This design was run with modified .lib files in place of the original ASAP7 PDK's. Gate delays, capacitances and power were changed (see the excerpt below), so these are not the results of the original ASAP7. The PDK's .lef, .gds and wire RC files are unchanged.

### config.mk
export PLATFORM = asap7
export DESIGN_NAME = udt_rx_classifier
export DESIGN_NICKNAME = d
export VERILOG_FILES = /design/src/rtl/udt_pkg.sv /design/src/rtl/udt_hs_buf.sv /design/src/rtl/udt_rx_classifier.sv
export SDC_FILE = /design/constraint.sdc
export NUM_CORES = 1
export LEC_CHECK = 0
export BC_NLDM_LIB_FILES = /design/modified/asap7sc7p5t_AO_RVT_FF_nldm_211120.lib /design/modified/asap7sc7p5t_INVBUF_RVT_FF_nldm_220122.lib /design/modified/asap7sc7p5t_OA_RVT_FF_nldm_211120.lib /design/modified/asap7sc7p5t_SIMPLE_RVT_FF_nldm_211120.lib /design/modified/asap7sc7p5t_SEQ_RVT_FF_nldm_220123.lib
export BUFFER_PORTS_ARGS = -buffer_cell BUFx2_ASAP7_75t_R
export CORE_ASPECT_RATIO = 2
export CORE_MARGIN = 1.5
export CORE_UTILIZATION = 60
export CORNER = BC
export DETAILED_ROUTE_END_ITERATION = 10
export PLACE_DENSITY = 0.86
export SYNTH_ARGS = -nofsm -noshare
export SYNTH_HDL_FRONTEND = slang
export SYNTH_SLANG_ARGS = --single-unit
### constraint.sdc
# times in ps, capacitances in fF
create_clock -name clk -period 444 [get_ports clk]
set_clock_uncertainty 5 [all_clocks]
set_input_delay 22.2 -clock clk [delete_from_list [all_inputs] [get_ports clk]]
set_output_delay 22.2 -clock clk [all_outputs]
set_load 2 [all_outputs]
### src/rtl/udt_pkg.sv
// Shared types and helpers for the UDT receive-side classifier.
package udt_pkg;

  // Control-type field value (tdata[62:48] of a control packet) for handshakes.
  localparam logic [14:0] CTRL_TYPE_HANDSHAKE = 15'h0;

  // Default handshake length in 64-bit beats (16 B header + 48 B body).
  localparam int HS_BEATS_DEF = 8;

  typedef enum logic [2:0] {
    IDLE,
    PASS_DATA,
    PASS_CTRL,
    HS_CAP,
    HS_EMIT,
    DROP
  } state_e;

  typedef enum logic [1:0] {
    DATA,
    HS,
    CTRL
  } pkt_class_e;

  // Classify a packet from the top 16 bits of its first beat:
  // bit 63 is the control flag, bits 62:48 the control type.
  function automatic pkt_class_e classify(input logic [15:0] hdr);
    pkt_class_e c;
    if (!hdr[15]) begin
      c = DATA;
    end else if (hdr[14:0] == CTRL_TYPE_HANDSHAKE) begin
      c = HS;
    end else begin
      c = CTRL;
    end
    return c;
  endfunction

endpackage

### src/rtl/udt_hs_buf.sv
// Whole-packet handshake buffer: HS_BEATS x 64-bit registers with a write
// pointer that doubles as the captured beat count and an independent read
// pointer used during replay.
module udt_hs_buf #(
  parameter int HS_BEATS = 8,
  parameter int PTR_W    = $clog2(HS_BEATS),
  parameter int BC_W     = $clog2(HS_BEATS + 1)
) (
  input  logic             clk,
  input  logic             rst_i,
  input  logic             clr_i,
  input  logic             wr_en_i,
  input  logic [63:0]      wr_data_i,
  input  logic             rd_adv_i,
  output logic [63:0]      rd_data_o,
  output logic             rd_last_o,
  output logic [BC_W-1:0]  beat_cnt_o
);

  localparam logic [BC_W-1:0]  BC_ONE    = {{(BC_W-1){1'b0}}, 1'b1};
  localparam logic [BC_W-1:0]  BC_FULL   = BC_W'(HS_BEATS);
  localparam logic [PTR_W-1:0] PTR_ONE   = {{(PTR_W-1){1'b0}}, 1'b1};
  localparam logic [PTR_W-1:0] PTR_FINAL = PTR_W'(HS_BEATS - 1);

  logic [63:0]      mem_q [HS_BEATS];
  logic [BC_W-1:0]  wr_cnt_q, wr_cnt_d;
  logic [PTR_W-1:0] rd_ptr_q, rd_ptr_d;
  logic             wr_ok_s;

  // Writes beyond the buffer depth are ignored; the FSM drops such packets.
  assign wr_ok_s = wr_en_i && (wr_cnt_q < BC_FULL);

  // Pointer next-state: clear has priority over write/advance.
  always_comb begin
    wr_cnt_d = wr_cnt_q;
    rd_ptr_d = rd_ptr_q;
    if (clr_i) begin
      wr_cnt_d = {BC_W{1'b0}};
      rd_ptr_d = {PTR_W{1'b0}};
    end else begin
      if (wr_ok_s) begin
        wr_cnt_d = wr_cnt_q + BC_ONE;
      end else begin
        wr_cnt_d = wr_cnt_q;
      end
      if (rd_adv_i) begin
        rd_ptr_d = rd_ptr_q + PTR_ONE;
      end else begin
        rd_ptr_d = rd_ptr_q;
      end
    end
  end

  // Pointer registers with synchronous reset.
  always_ff @(posedge clk) begin
    if (rst_i) begin
      wr_cnt_q <= {BC_W{1'b0}};
      rd_ptr_q <= {PTR_W{1'b0}};
    end else begin
      wr_cnt_q <= wr_cnt_d;
      rd_ptr_q <= rd_ptr_d;
    end
  end

  // Beat storage; contents are only meaningful below the write pointer.
  always_ff @(posedge clk) begin
    if (wr_ok_s && !clr_i) begin
      mem_q[wr_cnt_q[PTR_W-1:0]] <= wr_data_i;
    end
  end

  assign rd_data_o  = mem_q[rd_ptr_q];
  assign rd_last_o  = (rd_ptr_q == PTR_FINAL);
  assign beat_cnt_o = wr_cnt_q;

endmodule

### src/rtl/udt_rx_classifier.sv
// UDT receive classifier: routes data and non-handshake control packets
// straight through, and buffers/validates handshake packets before
// replaying them to the listen block.
module udt_rx_classifier
  import udt_pkg::*;
#(
  parameter int HS_BEATS = HS_BEATS_DEF,
  parameter int CNT_W    = 16
) (
  input  logic             clk,
  input  logic             core_rst,
  input  logic             listen_en,
  input  logic [63:0]      s_tdata,
  input  logic [7:0]       s_tkeep,
  input  logic             s_tvalid,
  output logic             s_tready,
  input  logic             s_tlast,
  output logic [63:0]      handshake_tdata,
  output logic [7:0]       handshake_tkeep,
  output logic             handshake_tvalid,
  input  logic             handshake_tready,
  output logic             handshake_tlast,
  output logic [63:0]      ctrl_tdata,
  output logic [7:0]       ctrl_tkeep,
  output logic             ctrl_tvalid,
  output logic             ctrl_tlast,
  input  logic             ctrl_tready,
  output logic [63:0]      data_tdata,
  output logic [7:0]       data_tkeep,
  output logic             data_tvalid,
  output logic             data_tlast,
  input  logic             data_tready,
  output logic [CNT_W-1:0] hs_cnt,
  output logic [CNT_W-1:0] drop_cnt
);

  localparam int               PTR_W   = $clog2(HS_BEATS);
  localparam int               BC_W    = $clog2(HS_BEATS + 1);
  localparam logic [BC_W-1:0]  BC_ONE  = {{(BC_W-1){1'b0}}, 1'b1};
  localparam logic [BC_W-1:0]  BC_FULL = BC_W'(HS_BEATS);
  localparam logic [CNT_W-1:0] CNT_ONE = {{(CNT_W-1){1'b0}}, 1'b1};

  // Saturating statistics increment.
  function automatic logic [CNT_W-1:0] sat_inc(input logic [CNT_W-1:0] v);
    logic [CNT_W-1:0] r;
    if (v == {CNT_W{1'b1}}) begin
      r = v;
    end else begin
      r = v + CNT_ONE;
    end
    return r;
  endfunction

  state_e           state_q, state_d;
  logic [CNT_W-1:0] hs_cnt_q, hs_cnt_d;
  logic [CNT_W-1:0] drop_cnt_q, drop_cnt_d;
  logic             keep_ok_q, keep_ok_d;

  pkt_class_e       cls_s;
  logic             hs_capture_s;
  logic [BC_W-1:0]  beat_num_s;
  logic             keep_now_s;
  logic             hs_drop_s;

  logic             buf_wr_s, buf_clr_s, buf_rd_adv_s;
  logic [63:0]      buf_rd_data_s;
  logic             buf_rd_last_s;
  logic [BC_W-1:0]  buf_cnt_s;

  udt_hs_buf #(
    .HS_BEATS (HS_BEATS),
    .PTR_W    (PTR_W),
    .BC_W     (BC_W)
  ) u_hs_buf (
    .clk        (clk),
    .rst_i      (core_rst),
    .clr_i      (buf_clr_s),
    .wr_en_i    (buf_wr_s),
    .wr_data_i  (s_tdata),
    .rd_adv_i   (buf_rd_adv_s),
    .rd_data_o  (buf_rd_data_s),
    .rd_last_o  (buf_rd_last_s),
    .beat_cnt_o (buf_cnt_s)
  );

  // Only the first beat of a packet (seen in IDLE) is classified.
  assign cls_s        = classify(s_tdata[63:48]);
  assign hs_capture_s = (state_q == HS_CAP) || ((state_q == IDLE) && (cls_s == HS));
  // 1-based index of the beat currently offered to the capture logic.
  assign beat_num_s   = (state_q == IDLE) ? BC_ONE : (buf_cnt_s + BC_ONE);
  // Every captured beat must carry all eight bytes.
  assign keep_now_s   = ((state_q == IDLE) ? 1'b1 : keep_ok_q) && (s_tkeep == 8'hFF);

  // Pass-through ports mirror the inbound stream; only tvalid is steered.
  assign data_tdata      = s_tdata;
  assign data_tkeep      = s_tkeep;
  assign data_tlast      = s_tlast;
  assign ctrl_tdata      = s_tdata;
  assign ctrl_tkeep      = s_tkeep;
  assign ctrl_tlast      = s_tlast;
  assign handshake_tdata = buf_rd_data_s;
  assign handshake_tkeep = 8'hFF;
  assign hs_cnt          = hs_cnt_q;
  assign drop_cnt        = drop_cnt_q;

  // Next-state, routing and handshake capture/replay control.
  always_comb begin
    state_d          = state_q;
    hs_cnt_d         = hs_cnt_q;
    drop_cnt_d       = drop_cnt_q;
    keep_ok_d        = keep_ok_q;
    s_tready         = 1'b0;
    data_tvalid      = 1'b0;
    ctrl_tvalid      = 1'b0;
    handshake_tvalid = 1'b0;
    handshake_tlast  = 1'b0;
    buf_wr_s         = 1'b0;
    buf_clr_s        = 1'b0;
    buf_rd_adv_s     = 1'b0;
    hs_drop_s        = 1'b0;

    case (state_q)
      IDLE: begin
        case (cls_s)
          DATA: begin
            s_tready    = data_tready;
            data_tvalid = s_tvalid;
            if (s_tvalid && data_tready && !s_tlast) begin
              state_d = PASS_DATA;
            end else begin
              state_d = IDLE;
            end
          end
          CTRL: begin
            s_tready    = ctrl_tready;
            ctrl_tvalid = s_tvalid;
            if (s_tvalid && ctrl_tready && !s_tlast) begin
              state_d = PASS_CTRL;
            end else begin
              state_d = IDLE;
            end
          end
          HS: begin
            s_tready = 1'b1;
          end
          default: begin
            state_d = IDLE;
          end
        endcase
      end
      PASS_DATA: begin
        s_tready    = data_tready;
        data_tvalid = s_tvalid;
        if (s_tvalid && data_tready && s_tlast) begin
          state_d = IDLE;
        end else begin
          state_d = PASS_DATA;
        end
      end
      PASS_CTRL: begin
        s_tready    = ctrl_tready;
        ctrl_tvalid = s_tvalid;
        if (s_tvalid && ctrl_tready && s_tlast) begin
          state_d = IDLE;
        end else begin
          state_d = PASS_CTRL;
        end
      end
      HS_CAP: begin
        s_tready = 1'b1;
      end
      DROP: begin
        s_tready = 1'b1;
        if (s_tvalid && s_tlast) begin
          hs_drop_s = 1'b1;
          state_d   = IDLE;
        end else begin
          state_d = DROP;
        end
      end
      HS_EMIT: begin
        handshake_tvalid = 1'b1;
        handshake_tlast  = buf_rd_last_s;
        if (handshake_tready) begin
          if (buf_rd_last_s) begin
            hs_cnt_d  = sat_inc(hs_cnt_q);
            buf_clr_s = 1'b1;
            state_d   = IDLE;
          end else begin
            buf_rd_adv_s = 1'b1;
          end
        end else begin
          state_d = HS_EMIT;
        end
      end
      default: begin
        state_d = IDLE;
      end
    endcase

    // Handshake capture, shared by the first beat (IDLE) and later beats.
    if (hs_capture_s && s_tvalid) begin
      buf_wr_s  = 1'b1;
      keep_ok_d = keep_now_s;
      if (s_tlast) begin
        if ((beat_num_s == BC_FULL) && keep_now_s && listen_en) begin
          state_d = HS_EMIT;
        end else begin
          hs_drop_s = 1'b1;
          state_d   = IDLE;
        end
      end else if (beat_num_s == BC_FULL) begin
        state_d = DROP;
      end else begin
        state_d = HS_CAP;
      end
    end else begin
      keep_ok_d = keep_ok_q;
    end

    // A rejected handshake is counted and its partial contents discarded.
    if (hs_drop_s) begin
      drop_cnt_d = sat_inc(drop_cnt_q);
      buf_clr_s  = 1'b1;
    end else begin
      drop_cnt_d = drop_cnt_q;
    end

    // Nothing is accepted or offered while reset is held.
    if (core_rst) begin
      s_tready         = 1'b0;
      data_tvalid      = 1'b0;
      ctrl_tvalid      = 1'b0;
      handshake_tvalid = 1'b0;
      handshake_tlast  = 1'b0;
    end else begin
      buf_wr_s = buf_wr_s;
    end
  end

  // State and statistics registers with synchronous reset.
  always_ff @(posedge clk) begin
    if (core_rst) begin
      state_q    <= IDLE;
      hs_cnt_q   <= {CNT_W{1'b0}};
      drop_cnt_q <= {CNT_W{1'b0}};
      keep_ok_q  <= 1'b0;
    end else begin
      state_q    <= state_d;
      hs_cnt_q   <= hs_cnt_d;
      drop_cnt_q <= drop_cnt_d;
      keep_ok_q  <= keep_ok_d;
    end
  end

endmodule

### asap7_excerpts/config.mk
# From asap7/config.mk (excerpt)
# The design's config.mk overrides what is set with ?=.
export DONT_USE_CELLS          = *x1p*_ASAP7* *xp*_ASAP7*
export DONT_USE_CELLS          += SDF* ICG*
export PLACE_DENSITY ?= 0.60
export MIN_ROUTING_LAYER       ?= M2
export MIN_CLK_ROUTING_LAYER   ?= M4
export MAX_ROUTING_LAYER       ?= M7
### asap7_excerpts/tech.lef
# From asap7/lef/asap7_tech_1x_201209.lef (excerpt)
LAYER M2
  TYPE ROUTING ;
  DIRECTION HORIZONTAL ;
  WIDTH 0.018 ;
  PITCH 0.045 0.036 ;
END M2
LAYER M3
  TYPE ROUTING ;
  DIRECTION VERTICAL ;
  PITCH 0.036 ;
  WIDTH 0.018 ;
END M3
LAYER M4
  TYPE ROUTING ;
  DIRECTION HORIZONTAL ;
  PITCH 0.048 ;
  WIDTH 0.024 ;
END M4
LAYER M5
  TYPE ROUTING ;
  DIRECTION VERTICAL ;
  PITCH 0.048 ;
  WIDTH 0.024 ;
END M5
LAYER M6
  TYPE ROUTING ;
  DIRECTION HORIZONTAL ;
  PITCH 0.064 ;
  WIDTH 0.032 ;
END M6
LAYER M7
  TYPE ROUTING ;
  DIRECTION VERTICAL ;
  PITCH 0.064 ;
  WIDTH 0.032 ;
  TYPE ROUTING ;
  DIRECTION VERTICAL ;
END M7
# From asap7/lef/asap7sc7p5t_28_R_1x_220121a.lef (excerpt)
SITE asap7sc7p5t
  CLASS CORE ;
  SIZE 0.054 BY 0.270 ;
END asap7sc7p5t
### asap7_excerpts/setRC.tcl
# From asap7/setRC.tcl (excerpt)
# kohm/um and fF/um, for estimates until the routed wires are extracted.
set_layer_rc -layer M2 -resistance 4.62311E-02 -capacitance 1.84542E-01
set_layer_rc -layer M3 -resistance 3.63251E-02 -capacitance 1.53955E-01
set_layer_rc -layer M4 -resistance 2.03083E-02 -capacitance 1.89434E-01
set_layer_rc -layer M5 -resistance 1.93005E-02 -capacitance 1.71593E-01
set_layer_rc -layer M6 -resistance 1.18619E-02 -capacitance 1.76146E-01
set_layer_rc -layer M7 -resistance 1.25311E-02 -capacitance 1.47030E-01
set_wire_rc -signal -resistance 3.23151E-02 -capacitance 1.73323E-01
set_wire_rc -clock -resistance 5.13971E-02 -capacitance 1.44549E-01
### asap7_excerpts/modified/cells.lib
/* modified .lib: these are not the original PDK's values */
/* Excerpt of the modified library that the flow read. Cells: for some kinds of gate, the type with
   the most total area after synthesis of the first run. Some cells of the worst setup path after
   synthesis of the first run are included. Delay tables are given for some arcs of that path, cut
   to the rows and columns near its slews and loads. Of an arc's conditions, only those that set its
   delay on the path are kept. The other tables are samples, cut to their first index points. All
   files have the units and conditions of the first. Other cells, attributes and tables are omitted.
   */
/* /design/modified/asap7sc7p5t_AO_RVT_FF_nldm_211120.lib (modified) */
library (asap7sc7p5t_AO_RVT_FF_nldm_211120) {
  delay_model : table_lookup;
  capacitive_load_unit (1,ff);
  leakage_power_unit : "1pW";
  time_unit : "1ps";
  voltage_unit : "1V";
  input_threshold_pct_fall : 50;
  input_threshold_pct_rise : 50;
  nom_voltage : 0.77;
  output_threshold_pct_fall : 50;
  output_threshold_pct_rise : 50;
  slew_lower_threshold_pct_fall : 10;
  slew_lower_threshold_pct_rise : 10;
  slew_upper_threshold_pct_fall : 90;
  slew_upper_threshold_pct_rise : 90;
  lu_table_template (delay_template_7x7_x1) {
    variable_1 : input_net_transition;
    variable_2 : total_output_net_capacitance;
  }
  cell (AO21x1_ASAP7_75t_R) {
    area : 0.08748;
    leakage_power () {
      value : 70.533;
    }
    pin (Y) {
      direction : output;
      function : "(A1 * A2) + (B)";
    }
    pin (A1) {
      direction : input;
      capacitance : 0.607608;
    }
    pin (A2) {
      direction : input;
      capacitance : 0.62149;
    }
    pin (B) {
      direction : input;
      capacitance : 0.621774;
    }
  }
  cell (AOI21x1_ASAP7_75t_R) {
    area : 0.11664;
    pin (Y) {
      direction : output;
      function : "(!A1 * !B) + (!A2 * !B)";
      timing () {
        related_pin : "B";
        timing_sense : negative_unate;
        timing_type : combinational;
        when : "(A1 * !A2)";
        cell_fall (delay_template_7x7_x1) {
          index_1 ("20, 40");
          index_2 ("0.36, 0.72, 1.44");
          values ( \
            "10.6028, 12.5108, 15.7491", \
            "13.4134, 15.8627, 20.131" \
          );
        }
      }
    }
    pin (A1) {
      direction : input;
      capacitance : 1.21499;
    }
    pin (A2) {
      direction : input;
      capacitance : 1.06797;
    }
    pin (B) {
      direction : input;
      capacitance : 1.21679;
    }
  }
}
/* /design/modified/asap7sc7p5t_INVBUF_RVT_FF_nldm_220122.lib (modified) */
library (asap7sc7p5t_INVBUF_RVT_FF_nldm_211120) {
  lu_table_template (delay_template_7x7_x1) {
    variable_1 : input_net_transition;
    variable_2 : total_output_net_capacitance;
  }
  power_lut_template (power_template_7x7_x1) {
    variable_1 : input_transition_time;
    variable_2 : total_output_net_capacitance;
  }
  cell (BUFx2_ASAP7_75t_R) {
    area : 0.0729;
    leakage_power () {
      value : 60.885;
    }
    pin (Y) {
      direction : output;
      function : "A";
      internal_power () {
        related_pin : "A";
        rise_power (power_template_7x7_x1) {
          index_1 ("5, 10");
          index_2 ("1.44, 2.88");
          values ( \
            "0.175739, 0.183759", \
            "0.170479, 0.177462" \
          );
        }
      }
    }
    pin (A) {
      direction : input;
      capacitance : 0.565501;
    }
  }
  cell (BUFx6f_ASAP7_75t_R) {
    area : 0.1458;
    pin (Y) {
      direction : output;
      function : "A";
      timing () {
        related_pin : "A";
        timing_sense : positive_unate;
        timing_type : combinational;
        cell_fall (delay_template_7x7_x1) {
          index_1 ("20, 40");
          index_2 ("23.04, 46.08");
          values ( \
            "28.4653, 38.7532", \
            "33.7218, 44.0457" \
          );
        }
      }
    }
    pin (A) {
      direction : input;
      capacitance : 1.3065;
    }
  }
  cell (INVx1_ASAP7_75t_R) {
    area : 0.04374;
    leakage_power () {
      value : 42.7272;
    }
    pin (Y) {
      direction : output;
      function : "!A";
      timing () {
        related_pin : "A";
        timing_sense : negative_unate;
        timing_type : combinational;
        cell_rise (delay_template_7x7_x1) {
          index_1 ("5, 10");
          index_2 ("0.72, 1.44");
          values ( \
            "5.09658, 7.03448", \
            "6.54694, 8.68469" \
          );
        }
      }
    }
    pin (A) {
      direction : input;
      capacitance : 0.752088;
    }
  }
}
/* /design/modified/asap7sc7p5t_OA_RVT_FF_nldm_211120.lib (modified) */
library (asap7sc7p5t_OA_RVT_FF_nldm_211120) {
  lu_table_template (delay_template_7x7_x1) {
    variable_1 : input_net_transition;
    variable_2 : total_output_net_capacitance;
  }
  power_lut_template (power_template_7x7_x1) {
    variable_1 : input_transition_time;
    variable_2 : total_output_net_capacitance;
  }
  cell (OA21x2_ASAP7_75t_R) {
    area : 0.10206;
    leakage_power () {
      value : 81.6912;
    }
    pin (Y) {
      direction : output;
      function : "(A1 * B) + (A2 * B)";
      internal_power () {
        related_pin : "B";
        when : "(!A1 * A2)";
        rise_power (power_template_7x7_x1) {
          index_1 ("5, 10");
          index_2 ("1.44, 2.88");
          values ( \
            "0.256476, 0.268345", \
            "0.249507, 0.260588" \
          );
        }
      }
    }
    pin (A1) {
      direction : input;
      capacitance : 0.618357;
    }
    pin (A2) {
      direction : input;
      capacitance : 0.64849;
    }
    pin (B) {
      direction : input;
      capacitance : 0.636321;
    }
  }
  cell (OAI21x1_ASAP7_75t_R) {
    area : 0.11664;
    pin (Y) {
      direction : output;
      function : "(!A1 * !A2) + (!B)";
      timing () {
        related_pin : "B";
        timing_sense : negative_unate;
        timing_type : combinational;
        when : "(!A1 * A2)";
        cell_rise (delay_template_7x7_x1) {
          index_1 ("5, 10, 20");
          index_2 ("0.72, 1.44");
          values ( \
            "4.06377, 4.98974", \
            "5.19332, 6.36975", \
            "6.75829, 8.35843" \
          );
        }
      }
    }
    pin (A1) {
      direction : input;
      capacitance : 1.23921;
    }
    pin (A2) {
      direction : input;
      capacitance : 1.07892;
    }
    pin (B) {
      direction : input;
      capacitance : 1.37889;
    }
  }
}
/* /design/modified/asap7sc7p5t_SIMPLE_RVT_FF_nldm_211120.lib (modified) */
library (asap7sc7p5t_SIMPLE_RVT_FF_nldm_250407) {
  lu_table_template (delay_template_7x7) {
    variable_1 : input_net_transition;
    variable_2 : total_output_net_capacitance;
  }
  cell (AND3x1_ASAP7_75t_R) {
    area : 0.08748;
    cell_leakage_power : 73.5098;
    leakage_power () {
      value : 73.5098;
    }
    pin (Y) {
      direction : output;
      function : "(A * B * C)";
    }
    pin (A) {
      direction : input;
      capacitance : 0.692521;
    }
    pin (B) {
      direction : input;
      capacitance : 0.649194;
    }
    pin (C) {
      direction : input;
      capacitance : 0.684142;
    }
  }
  cell (AND4x1_ASAP7_75t_R) {
    area : 0.10206;
    pin (Y) {
      direction : output;
      function : "(A * B * C * D)";
      timing () {
        related_pin : "C";
        timing_sense : positive_unate;
        timing_type : combinational;
        cell_rise (delay_template_7x7) {
          index_1 ("20, 40, 80");
          index_2 ("0.72, 1.44, 2.88, 5.76, 11.52");
          values ( \
            "34.1879, 38.3939, 45.4456, 57.7183, 80.3972", \
            "37.3979, 41.7388, 48.9481, 61.3901, 84.1855", \
            "42.5009, 46.9374, 54.2564, 66.8205, 89.8604" \
          );
        }
      }
    }
    pin (A) {
      direction : input;
      capacitance : 0.697045;
    }
    pin (B) {
      direction : input;
      capacitance : 0.650691;
    }
    pin (C) {
      direction : input;
      capacitance : 0.648838;
    }
    pin (D) {
      direction : input;
      capacitance : 0.667859;
    }
  }
  cell (NAND2x1_ASAP7_75t_R) {
    area : 0.08748;
    cell_leakage_power : 85.4367;
    leakage_power () {
      value : 85.4367;
    }
    pin (Y) {
      direction : output;
      function : "(!A) + (!B)";
    }
    pin (A) {
      direction : input;
      capacitance : 1.12214;
    }
    pin (B) {
      direction : input;
      capacitance : 1.12377;
    }
  }
  cell (NAND3x2_ASAP7_75t_R) {
    area : 0.2916;
    pin (Y) {
      direction : output;
      function : "(!A) + (!B) + (!C)";
      timing () {
        related_pin : "C";
        timing_sense : negative_unate;
        timing_type : combinational;
        cell_rise (delay_template_7x7) {
          index_1 ("40, 80");
          index_2 ("1.44, 2.88, 5.76");
          values ( \
            "25.3614, 28.5746, 34.2186", \
            "34.8492, 39.0757, 46.2661" \
          );
        }
      }
    }
    pin (A) {
      direction : input;
      capacitance : 3.00674;
    }
    pin (B) {
      direction : input;
      capacitance : 2.93378;
    }
    pin (C) {
      direction : input;
      capacitance : 2.72199;
    }
  }
  cell (NOR2x1_ASAP7_75t_R) {
    area : 0.08748;
    cell_leakage_power : 38.992;
    leakage_power () {
      value : 38.992;
    }
    pin (Y) {
      direction : output;
      function : "(!A * !B)";
      timing () {
        related_pin : "A";
        timing_sense : negative_unate;
        timing_type : combinational;
        cell_rise (delay_template_7x7) {
          index_1 ("5, 10, 20");
          index_2 ("0.72, 1.44");
          values ( \
            "7.82545, 10.0042", \
            "9.23107, 11.4793", \
            "11.042, 13.7225" \
          );
        }
      }
    }
    pin (A) {
      direction : input;
      capacitance : 1.50343;
    }
    pin (B) {
      direction : input;
      capacitance : 1.52378;
    }
  }
  cell (OR4x1_ASAP7_75t_R) {
    area : 0.10206;
    cell_leakage_power : 73.0704;
    leakage_power () {
      value : 73.0704;
    }
    pin (Y) {
      direction : output;
      function : "(A) + (B) + (C) + (D)";
      timing () {
        related_pin : "C";
        timing_sense : positive_unate;
        timing_type : combinational;
        cell_fall (delay_template_7x7) {
          index_1 ("10, 20");
          index_2 ("0.72, 1.44");
          values ( \
            "24.0911, 26.7594", \
            "25.7344, 28.3993" \
          );
        }
      }
    }
    pin (A) {
      direction : input;
      capacitance : 0.886856;
    }
    pin (B) {
      direction : input;
      capacitance : 0.828421;
    }
    pin (C) {
      direction : input;
      capacitance : 0.826651;
    }
    pin (D) {
      direction : input;
      capacitance : 0.851098;
    }
  }
  cell (TIEHIx1_ASAP7_75t_R) {
    area : 0.04374;
    cell_leakage_power : 0.717822;
    leakage_power () {
      value : 0.717822;
    }
    pin (H) {
      direction : output;
      function : "1";
    }
  }
  cell (XNOR2x2_ASAP7_75t_R) {
    area : 0.16038;
    cell_leakage_power : 154.365;
    leakage_power () {
      value : 154.365;
    }
    pin (Y) {
      direction : output;
      function : "(A * B) + (!A * !B)";
      timing () {
        related_pin : "A";
        timing_sense : non_unate;
        timing_type : combinational;
        cell_rise (delay_template_7x7) {
          index_1 ("5, 10");
          index_2 ("1.44, 2.88, 5.76");
          values ( \
            "18.8691, 20.9325, 24.6369", \
            "19.9205, 21.9888, 25.6895" \
          );
        }
      }
    }
    pin (A) {
      direction : input;
      capacitance : 0.984838;
    }
    pin (B) {
      direction : input;
      capacitance : 0.923049;
    }
  }
}
/* /design/modified/asap7sc7p5t_SEQ_RVT_FF_nldm_220123.lib (modified) */
library (asap7sc7p5t_SEQ_RVT_FF_nldm_220123) {
  lu_table_template (delay_template_7x7) {
    variable_1 : input_net_transition;
    variable_2 : total_output_net_capacitance;
  }
  power_lut_template (passive_power_template_7x1) {
    variable_1 : input_transition_time;
  }
  cell (DFFHQNx1_ASAP7_75t_R) {
    area : 0.2916;
    leakage_power () {
      value : 218.512;
    }
    pin (QN) {
      direction : output;
      function : "IQN";
      timing () {
        related_pin : "CLK";
        timing_sense : non_unate;
        timing_type : rising_edge;
        cell_fall (delay_template_7x7) {
          index_1 ("5, 10");
          index_2 ("2.88, 5.76, 11.52");
          values ( \
            "70.6613, 85.7233, 110.845", \
            "73.2615, 88.3218, 113.419" \
          );
        }
      }
    }
    pin (CLK) {
      direction : input;
      capacitance : 0.605532;
      internal_power () {
        when : "(!D * !QN)";
        fall_power (passive_power_template_7x1) {
          index_1 ("5, 10");
          values ( \
            "0.678842, 0.673363" \
          );
        }
      }
    }
    pin (D) {
      direction : input;
      capacitance : 0.720766;
    }
    ff (IQN,IQNN) {
      clocked_on : "CLK";
      next_state : "!D";
    }
  }
}
The following results are with the modified .lib, not the original.
## Use of the excerpt's cells after synthesis of the first run

Cells by type:

| library cell | number | area (um^2) |
|---|---|---|
| DFFHQNx1 | 558 | 162.713 |
| OA21x2 | 388 | 39.599 |
| BUFx2 | 433 | 31.566 |
| OR4x1 | 271 | 27.658 |
| INVx1 | 504 | 22.045 |
| AO21x1 | 226 | 19.770 |
| NAND2x1 | 212 | 18.546 |
| AND3x1 | 159 | 13.909 |
| AOI21x1 | 72 | 8.398 |
| NOR2x1 | 78 | 6.823 |
| BUFx6f | 15 | 2.187 |
| AND4x1 | 14 | 1.429 |
| OAI21x1 | 7 | 0.816 |
| XNOR2x2 | 5 | 0.802 |
| NAND3x2 | 1 | 0.292 |
| TIEHIx1 | 1 | 0.044 |
| types not in the excerpt (25) | 602 | 70.742 |
| all cells | 3,546 | 427.340 |

## Slew, load and delay along the worst setup path after synthesis of the first run

Ideal clock, no wire load.

- Path kind: flip-flop to flip-flop
- Clock arrival at the launching flip-flop: 0.0 ps

Arcs:

| library cell | timing arc | edge in and out | slew at the input (ps) | load capacitance (fF) | cell delay (ps) | arrival at the output (ps) |
|---|---|---|---|---|---|---|
| DFFHQNx1 | CLK -> QN | rise -> fall | 0.0 | 5.06 | 79.5 | 79.5 |
| NAND3x2 | C -> Y | fall -> rise | 59.4 | 3.54 | 35.1 | 114.6 |
| AND4x1 | C -> Y | rise -> rise | 37.2 | 3.21 | 49.9 | 164.5 |
| AND4x1 | C -> Y | rise -> rise | 37.6 | 1.22 | 40.0 | 204.5 |
| AOI21x1 | B -> Y | rise -> fall | 20.3 | 1.30 | 15.2 | 219.7 |
| BUFx6f | A -> Y | fall -> fall | 24.3 | 23.85 | 30.0 | 249.6 |
| BUFx12f | A -> Y | fall -> fall | 26.7 | 9.23 | 21.5 | 271.2 |
| BUFx4f | A -> Y | fall -> fall | 9.8 | 8.27 | 20.3 | 291.4 |
| OR4x1 | C -> Y | fall -> fall | 15.1 | 1.38 | 27.4 | 318.8 |
| OAI21x1 | B -> Y | fall -> rise | 12.6 | 0.72 | 5.6 | 324.4 |

- Arrival: 324.4 ps
- Required time: 415.7 ps
- Path slack: 91.3 ps

The following results are with the modified .lib, not the original.
==> out/results.ini, run 1 <==
[outcome]
outcome=finished, final reports clean

[place]
hpwl_um=6440
gp_congestion=0.566
placed_cell_area_sq_um=423
port_buffers=326

[worst_setup_path]
worstPathRequired_ps=521
path_buf_inv=2
cp.arrival_ps=514
end_kind=register
reg2reg_slack_ps=8
crit_fanout=66
crit_type=register to register
critPathTopFamily=simple AND/OR/NAND/NOR gates
cp_cell_sequence=NAND3x2 > AND4x1 > AND4x1 > AOI21x1 > BUFx6f > BUFx24 > OR4x1 > OA21x2
ff2ff_path_depth=8
r2r-start=state_q[1]$_SDFFE_PP0P_
critPathMaxStageDelay_ps=81
crit_top_cell=AND4x1
r2r_end=u_hs_buf.mem_q[5][17]$_DFFE_PP_
critPathLaunchType=register
slowest_stage=DFFHQNx1

[logic_synthesis]
synthDistinctLibCells=41
synth_area_leaders=DFFHQNx1 (38%), OA21x2 (9.3%), BUFx2 (7.4%), OR4x1 (6.5%), OA211x2 (5.5%)
synth_top_area_cell=DFFHQNx1
ys.warnings.count=1
syn_inst=3546
avgSynthCellArea_sq_um=0.121
seq_area_frac_synth=0.381
ys_seq_elements=558
synth_commonest_cells=DFFHQNx1 (558), INVx1 (504), BUFx2 (433), OA21x2 (388), OR4x1 (271)
synth-main-ff-cell=DFFHQNx1
yosysMostFrequentCell=DFFHQNx1
synth_area_sq_um=427
ys_async_sr_fraction=0
synth_top_area_frac=0.381

[routing]
wl_per_cell_um=2.61
drt_first_pass_iters=4
highest_layer=M5
wl_m3_um=5760
wl_m2_um=3230
via_per_inst=8.06
num_vias=32800
wirelength_um=10600
drt-initial-drc-count=742
final_antenna_net_count=0
m4_length_um=1330
drc_errors=0

[sta]
rsz0062_at_grt=no
timing.fmax_mhz=2290
slew_viol_final=0
tightest_slew_ps=195
hold_viol=0
fin_tns_setup_ps=0
setup_viol=0
period_share=0.983
layout_min_cycle_time_ps=436
slew_headroom=0.392

[clock_network]
h-tree-depth=1
postCtsResizedCells=0
insertion_delay_ps=86
cts_inserted_buffers=27
clock-sinks=558
tritoncts=done
clock_path_buffers=3
clk_pin_slew_ps=28
cts-root-buf=BUFx8

[min_path]
worstHoldStart=s_tdata[16]
hold_depth=6
whs_endpoint=u_hs_buf.mem_q[2][16]$_DFFE_PP_
min_path_type=input pin to register

[pwr]
max-vdd-ir-drop_mv=3.87
powerDensity_mw_per_mm2=7620
p_leak_nw=339

[floorplanning]
die_w_um=21.9
start_util=0.604
die-area_sq_um=891
row_count=139
ioPinCount=335
core_area_sq_um=707
die_y_um=40.7

[global_routing]
grt_overflow_total=0
grt_pass1_vias=29700
grt_usage=0.137
grt_pass1_wl_um=16000
grt_max_degree=97

[final_layout]
final_area_sq_um=457
syn_to_final_growth_pct=6.83
n_antenna_cell=0
fin_util=0.645
nets=3855
layout-drive-gt1-share=0.420

[job]
maxCapViolCount=0

## placed cells by master, fill, tap and decap left out, types with 4 or more instances in the layout
| master | netlist | layout |
|---|---|---|
| AO32x1 | 4 | 4 |
| OA21x2 | 388 | 388 |
| BUFx2 | 433 | 623 |
| BUFx6f | 15 | 46 |
| OR3x2 | 0 | 4 |
| AND4x2 | 1 | 4 |
| OR4x1 | 271 | 271 |
| AND2x2 | 13 | 13 |
| INVx3 | 0 | 4 |
| BUFx16f | 0 | 28 |
| AND4x1 | 14 | 11 |
| NOR3x2 | 4 | 4 |
| BUFx3 | 27 | 52 |
| OAI21x1 | 7 | 7 |
| DFFHQNx1 | 558 | 555 |
| NAND2x1 | 212 | 212 |
| AND3x1 | 159 | 159 |
| AOI21x1 | 72 | 72 |
| OR3x1 | 91 | 86 |
| OR2x2 | 10 | 10 |
| XNOR2x2 | 5 | 5 |
| TIEHIx1 | 1 | 8 |
| OA211x2 | 203 | 203 |
| INVx1 | 504 | 502 |
| AO21x1 | 226 | 226 |
| AO21x2 | 177 | 177 |
| NOR2x1 | 78 | 78 |
## final cells by class
class	instances	area, sq um
Clock buffer	36	10.1
Sequential cell	558	163
Tap cell	278	8.11
Clock inverter	11	1.33
Timing Repair Buffer	719	56.7
Fill cell	3598	251
Inverter	504	22.1
Multi-Input combinational cell	1957	195
Tie cell	8	0.350
## worst max-delay path by stage
stage	startpoint	depth (start not counted)	slack, ps	endpoint
6_report	state_q[1]$_SDFFE_PP0P_	8	8	u_hs_buf.mem_q[5][17]$_DFFE_PP_
3_5_place_dp	state_q[1]$_SDFFE_PP0P_	8	18	u_hs_buf.mem_q[1][16]$_DFFE_PP_
3_3_place_gp	state_q[1]$_SDFFE_PP0P_	8	21	u_hs_buf.mem_q[1][16]$_DFFE_PP_
4_1_cts	register	6	15	handshake_tdata[5]
5_1_grt	state_q[1]$_SDFFE_PP0P_	8	4	u_hs_buf.mem_q[1][41]$_DFFE_PP_
2_1_floorplan	state_q[1]$_SDFFE_PP0P_	9	91	u_hs_buf.mem_q[5][63]$_DFFE_PP_
## repair_timing
| action | CTS | global route |
|---|---|---|
| endpoints found under the hold margin | 538 | 1 |
| setup buffers | 0 | 2 |
| setup endpoints to repair | 0 | 7 |
| hold buffers | 296 | 1 |
## state kept, by name, summed over array words and instances, names as in the netlist, named ones only
signal,count
drop_cnt,16
hs_cnt,16
keep_ok_q,1
state_q,3
u_hs_buf.beat_cnt_o,4
u_hs_buf.mem_q,512
u_hs_buf.rd_ptr_q,3
## cell families (layout without fill, tap and decap cells)
group / Yosys count / after routing / synth area share
AND/OR/NAND/NOR: 869 / 869 / 0.192
other: 1 / 8 / 0.000102
AO/OA/AOI/OAI: 1083 / 1083 / 0.262
XOR/XNOR: 5 / 5 / 0.00188
flip-flops: 558 / 558 / 0.381
buffers and inverters: 1030 / 1270 / 0.163
## per-stage QoR
stage               instances  worst slack, ps  hold slack (ps)  power, mW
floorplan                3553             91.3             28.9       2.19
global placement         3725             21.5             39.8       2.22
detailed placement       3725             17.6             39.9       2.23
CTS                      4068             14.6           0.0228       3.48
global route             4071             3.68            0.333       3.54
finish                   4071             7.63            0.659       3.48
## report_power, final
part	total [mW]	switching (mW)	internal, mW
Combinational	0.358	0.182	0.176
Clock	1.28	0.759	0.524
Sequential	1.84	0.0319	1.81
Total	3.48	0.974	2.51
## tightest hold or removal path: cells and delay by family
kind,cells,cell delay [ps]
AOI/OAI and AO/OA,1,17
buffers and inverters,5,77
## per-layer routing
metal	track usage	vias to the layer above
M1	-	12200
M2	0.283	17700
M3	0.318	2569
M4	0.0294	265
M5	0.0253	0
M6	0	0
M7	0	-
Note: power is estimated with default switching activity, not from simulation.
==> run 2, diff against run 1 <==
--- a/config.mk
+++ b/config.mk
@@ -13,6 +13,7 @@
 export CORNER = BC
 export DETAILED_ROUTE_END_ITERATION = 10
 export PLACE_DENSITY = 0.86
+export SETUP_SLACK_MARGIN = 50.0
 export SYNTH_ARGS = -nofsm -noshare
 export SYNTH_HDL_FRONTEND = slang
 export SYNTH_SLANG_ARGS = --single-unit
The following results are with the modified .lib, not the original.
==> run 2 against run 1 <==
Effect of this change: sequential power is essentially flat; cell area grew 0.99%; sequential share of layout area shrank 0.35 points; register-to-register slack gained 35 ps; global-route usage grew 0.078 points; critical path type unchanged; clock power is essentially flat.
==> out/results.ini, run 2 (same netlist as run 1, synthesis figures left out) <==
[routing]
wirelength_um=10700
m4_length_um=1390
drt_first_pass_iters=5
highest_layer=M5
wl_per_cell_um=2.62
wl_m3_um=5830
wl_m2_um=3220
via_per_inst=8.05
drt-initial-drc-count=840
final_antenna_net_count=0
num_vias=33000
drc_errors=0

[final_layout]
fill_cells=3556
final_area_sq_um=461
layout_commonest_cell=BUFx2
syn_to_final_growth_pct=7.89
largest_reg_flops=512
nets=3882
most-common-layout-cells=BUFx2 (623), DFFHQNx1 (555), INVx1 (501)
n_antenna_cell=0
layout-drive-gt1-share=0.425

[sta]
fin_tns_setup_ps=0
setup_viol=0
layout_min_cycle_time_ps=402
slew_viol_final=0
rsz0062_at_grt=yes
hold_viol=0
tightest_slew_ps=187
slew_headroom=0.415
timing.fmax_mhz=2490
period_share=0.905

[place]
gp_congestion=0.566
port_buffers=326
hpwl_um=6440
placed_cell_area_sq_um=423

[outcome]
outcome=finished, final reports clean

[worst_setup_path]
worstPathRequired_ps=522
critPathTopFamily=simple AND/OR/NAND/NOR gates
slowest_stage=DFFHQNx1
crit_fanout=66
crit_type=register to register
end_kind=register
critPathMaxStageDelay_ps=68
cp_cell_sequence=BUFx3 > NAND3x2 > AND4x2 > AND4x1 > AOI21x1 > BUFx6f > BUFx6f > BUFx24 > OR4x1 > OA21x2
cp.arrival_ps=479
path_buf_inv=4
crit_top_cell=BUFx6f
critPathLaunchType=register

[global_routing]
grt_pass1_wl_um=16000
grt_pass1_vias=29800
grt_overflow_total=0
grt_usage=0.138
grt_max_degree=97

[clock_network]
cts-root-buf=BUFx8
clk_pin_slew_ps=24
cts_inserted_buffers=27
tritoncts=done
clock_path_buffers=3
h-tree-depth=1
insertion_delay_ps=86
clock-sinks=558

[floorplanning]
core_area_sq_um=707
die_y_um=40.7
die-area_sq_um=891
start_util=0.604
ioPinCount=335
die_w_um=21.9
row_count=139

[pwr]
p_leak_nw=345
powerDensity_mw_per_mm2=7560
max-vdd-ir-drop_mv=3.94

[job]
maxCapViolCount=0

[min_path]
min_path_type=input pin to register

run 2: cell count changes in the layout (fill, tap and decap cells not counted), sizes merged:
cell and delta:
BUF +27
run 2: what timing repair did:
action | 4_1_cts | 5_1_grt
setup buffers | 17 | 7
hold endpoints to repair | 538 | 1
resized for setup | 8 | 27
endpoints found under the setup margin | 322 | 206
hold buffers | 296 | 1
pin swaps | 3 | 13
gates cloned | 0 | 5
run 2: area by class of cell:
cell class,instances,area (sq um),share of cell area
Multi-Input combinational cell,1957,195,0.424
Sequential cell,558,163,0.353
Timing Repair Buffer,746,60.9,0.132
Inverter,504,22.1,0.0479
Clock buffer,36,10.1,0.0220
Tap cell,278,8.11,0.0176
Clock inverter,11,1.33,0.00288
Tie cell,8,0.350,0.000759
run 2: worst paths after layout:
check / slack (ps) / startpoint / end / cells after the start
max: 42 / state_q[2]$_SDFFE_PP0P_ / u_hs_buf.mem_q[7][17]$_DFFE_PP_ / 10
min: 2 / s_tdata[56] / u_hs_buf.mem_q[2][56]$_DFFE_PP_ / 6
max reg2reg: 42 / state_q[2]$_SDFFE_PP0P_ / u_hs_buf.mem_q[7][17]$_DFFE_PP_ / 10
min reg2reg: 56 / u_hs_buf.mem_q[5][63]$_DFFE_PP_ / u_hs_buf.mem_q[5][63]$_DFFE_PP_ / 1
run 2: per-layer routing:
layer | GRT usage | vias up
M7 | 0 | -
M4 | 0.0295 | 294
M5 | 0.0265 | 0
M1 | - | 12300
M6 | 0 | 0
M3 | 0.320 | 2712
M2 | 0.283 | 17700
run 2: where the power goes:
group          switching, mW  total (mW)  internal (mW)
logic                  0.183       0.359          0.177
clock network          0.761        1.28          0.524
registers             0.0319        1.84           1.81
run 2: metrics by stage:
step	power (mW)	hold slack (ps)	setup slack, ps	std cells	util
finish	3.48	2.44	42.3	4098	0.652
global route	3.54	0.333	48.7	4098	0.652
CTS	3.48	0.0228	51.6	4085	0.648
detailed placement	2.23	39.9	17.6	3725	0.598
global placement	2.22	39.8	21.5	3725	0.598
floorplan	2.19	28.9	91.3	3553	-
run 2: worst min-delay path: cells and delay by family:
kind,cells,cell delay (ps)
buffers and inverters,5,78
AOI/OAI and AO/OA,1,17
==> run 3, diff against run 2 <==
--- a/config.mk
+++ b/config.mk
@@ -12,7 +12,7 @@
 export CORE_UTILIZATION = 60
 export CORNER = BC
 export DETAILED_ROUTE_END_ITERATION = 10
-export PLACE_DENSITY = 0.86
+export PLACE_DENSITY = 0.82
 export SETUP_SLACK_MARGIN = 50.0
 export SYNTH_ARGS = -nofsm -noshare
 export SYNTH_HDL_FRONTEND = slang
The following results are with the modified .lib, not the original.
==> run 3 against run 2 <==
Effect of this change: the run now ends with setup timing unresolved; critical path depth is 1 lower; global-route usage is 0.17 points higher; core utilization is 0.40 points higher; total power is 0.86% higher; via count hardly changed; fmax is 9.7% lower; critical path type unchanged; largest cell class unchanged.
==> out/results.ini, run 3 (same netlist as run 1, synthesis figures left out) <==
[routing]
drc_errors=0
drt_first_pass_iters=4
wirelength_um=10900
m4_length_um=1300
num_vias=33000
drt-initial-drc-count=689
wl_m2_um=3360
wl_per_cell_um=2.65
via_per_inst=8.00
wl_m3_um=5910
final_antenna_net_count=0

[global_routing]
grt_pass1_vias=29700
grt_pass1_wl_um=16200
grt_max_degree=74
grt_overflow_total=0
grt_usage=0.139

[min_path]
hold_depth=6
whs_endpoint=u_hs_buf.mem_q[2][3]$_DFFE_PP_
min_path_type=input pin to register
worstHoldStart=s_tdata[3]

[final_layout]
most-common-layout-cells=BUFx2 (630), DFFHQNx1 (554), INVx1 (501)
fill_cells=3762
layout_commonest_cell=BUFx2
layout-drive-gt1-share=0.430
largest_reg_flops=512
syn_to_final_growth_pct=8.55
nets=3907
n_antenna_cell=0

[job]
maxCapViolCount=0

[outcome]
outcome=finished with violations
failed_checks=setup timing

[place]
hpwl_um=6680
gp_congestion=0.580
port_buffers=326
place_ws_ps=27.5

[clock_network]
cts_inserted_buffers=27
h-tree-depth=1
clock_path_buffers=3
clock-sinks=558
clk_pin_slew_ps=22
insertion_delay_ps=85
cts-root-buf=BUFx8
tritoncts=done

[floorplanning]
die-area_sq_um=891
die_w_um=21.9
start_util=0.604
die_y_um=40.7
ioPinCount=335
row_count=139
core_area_sq_um=707

[sta]
period_share=1.00
tightest_slew_ps=231
layout_min_cycle_time_ps=445
rsz0062_at_grt=yes
timing.fmax_mhz=2250
slew_viol_final=0
fin_ws_ps=-0.698
setup_viol=3
hold_viol=0
slew_headroom=0.280

[pwr]
powerDensity_mw_per_mm2=7570
p_total_mw=3.51
p_leak_nw=346
max-vdd-ir-drop_mv=5.19

[worst_setup_path]
crit_fanout=42
r2r_end=u_hs_buf.mem_q[6][56]$_DFFE_PP_
r2r-start=state_q[2]$_SDFFE_PP0P_
end_kind=register
crit_type=register to register
ff2ff_path_depth=9
startpoint=state_q[2]$_SDFFE_PP0P_
critPathLaunchType=register
cp.arrival_ps=507
worstPathRequired_ps=506
reg2reg_slack_ps=-0.7

[run 3: metrics by stage]
step	setup TNS [ps]	util	instance area [sq um]	hold WS (ps)	std cells
finish	-1.19	0.656	464	4.14	4125
global route	-11.3	0.656	464	0.646	4125
CTS	0	0.649	459	0.118	4101
detailed placement	0	0.599	424	39.7	3739
global placement	0	0.599	424	39.9	3739
floorplan	0	-	428	28.9	3553
[run 3: power breakdown]
| part | switching, mW | internal (mW) | leakage [nW] |
|---|---|---|---|
| sequential | 0.0316 | 1.81 | 129 |
| combinational | 0.184 | 0.181 | 209 |
| clock | 0.773 | 0.536 | 8.63 |
[run 3: worst max-delay path by stage]
stage / slack (ps) / end
after global placement: 31 / u_hs_buf.mem_q[5][16]$_DFFE_PP_
after global routing: -5 / u_hs_buf.mem_q[6][57]$_DFFE_PP_
after detailed placement: 28 / u_hs_buf.mem_q[5][16]$_DFFE_PP_
after CTS: 49 / handshake_tdata[16]
after floorplan: 91 / u_hs_buf.mem_q[5][63]$_DFFE_PP_
final: -0.7 / u_hs_buf.mem_q[6][56]$_DFFE_PP_
[run 3: final cells by class]
cell class | count | area, sq um | area share
Clock inverter | 13 | 1.52 | 0.00327
Tie cell | 8 | 0.350 | 0.000754
Inverter | 504 | 22.1 | 0.0477
Tap cell | 278 | 8.11 | 0.0175
Clock buffer | 36 | 10.3 | 0.0223
Timing Repair Buffer | 769 | 63.0 | 0.136
Sequential cell | 558 | 163 | 0.351
Multi-Input combinational cell | 1959 | 196 | 0.422
[run 3: timing repair]
action	4_1_cts	5_1_grt
hold buffers	302	2
setup buffers	10	13
cloned	1	9
endpoints found under the setup margin	313	272
gates resized for setup	24	65
pin swaps	1	8
hold endpoints to repair	541	2
[run 3: critical path, cell delays in order (launching register included)]
cell and delay (ps):
DFFHQNx2 89, BUFx3 27, INVx1 17, OR3x1 17, OAI21x1 26, AND5x2 52
BUFx6f 25, BUFx6f 50, AOI21x1 17, AO21x2 24
[run 3: per-layer routing]
| metal | GRT usage | part of all wire | vias up |
|---|---|---|---|
| M7 | 0 | 0.000092 | - |
| M6 | 0 | 0 | 4 |
| M5 | 0.0295 | 0.032 | 4 |
| M4 | 0.0276 | 0.12 | 305 |
| M3 | 0.323 | 0.54 | 2472 |
| M2 | 0.289 | 0.31 | 17900 |
| M1 | - | - | 12300 |
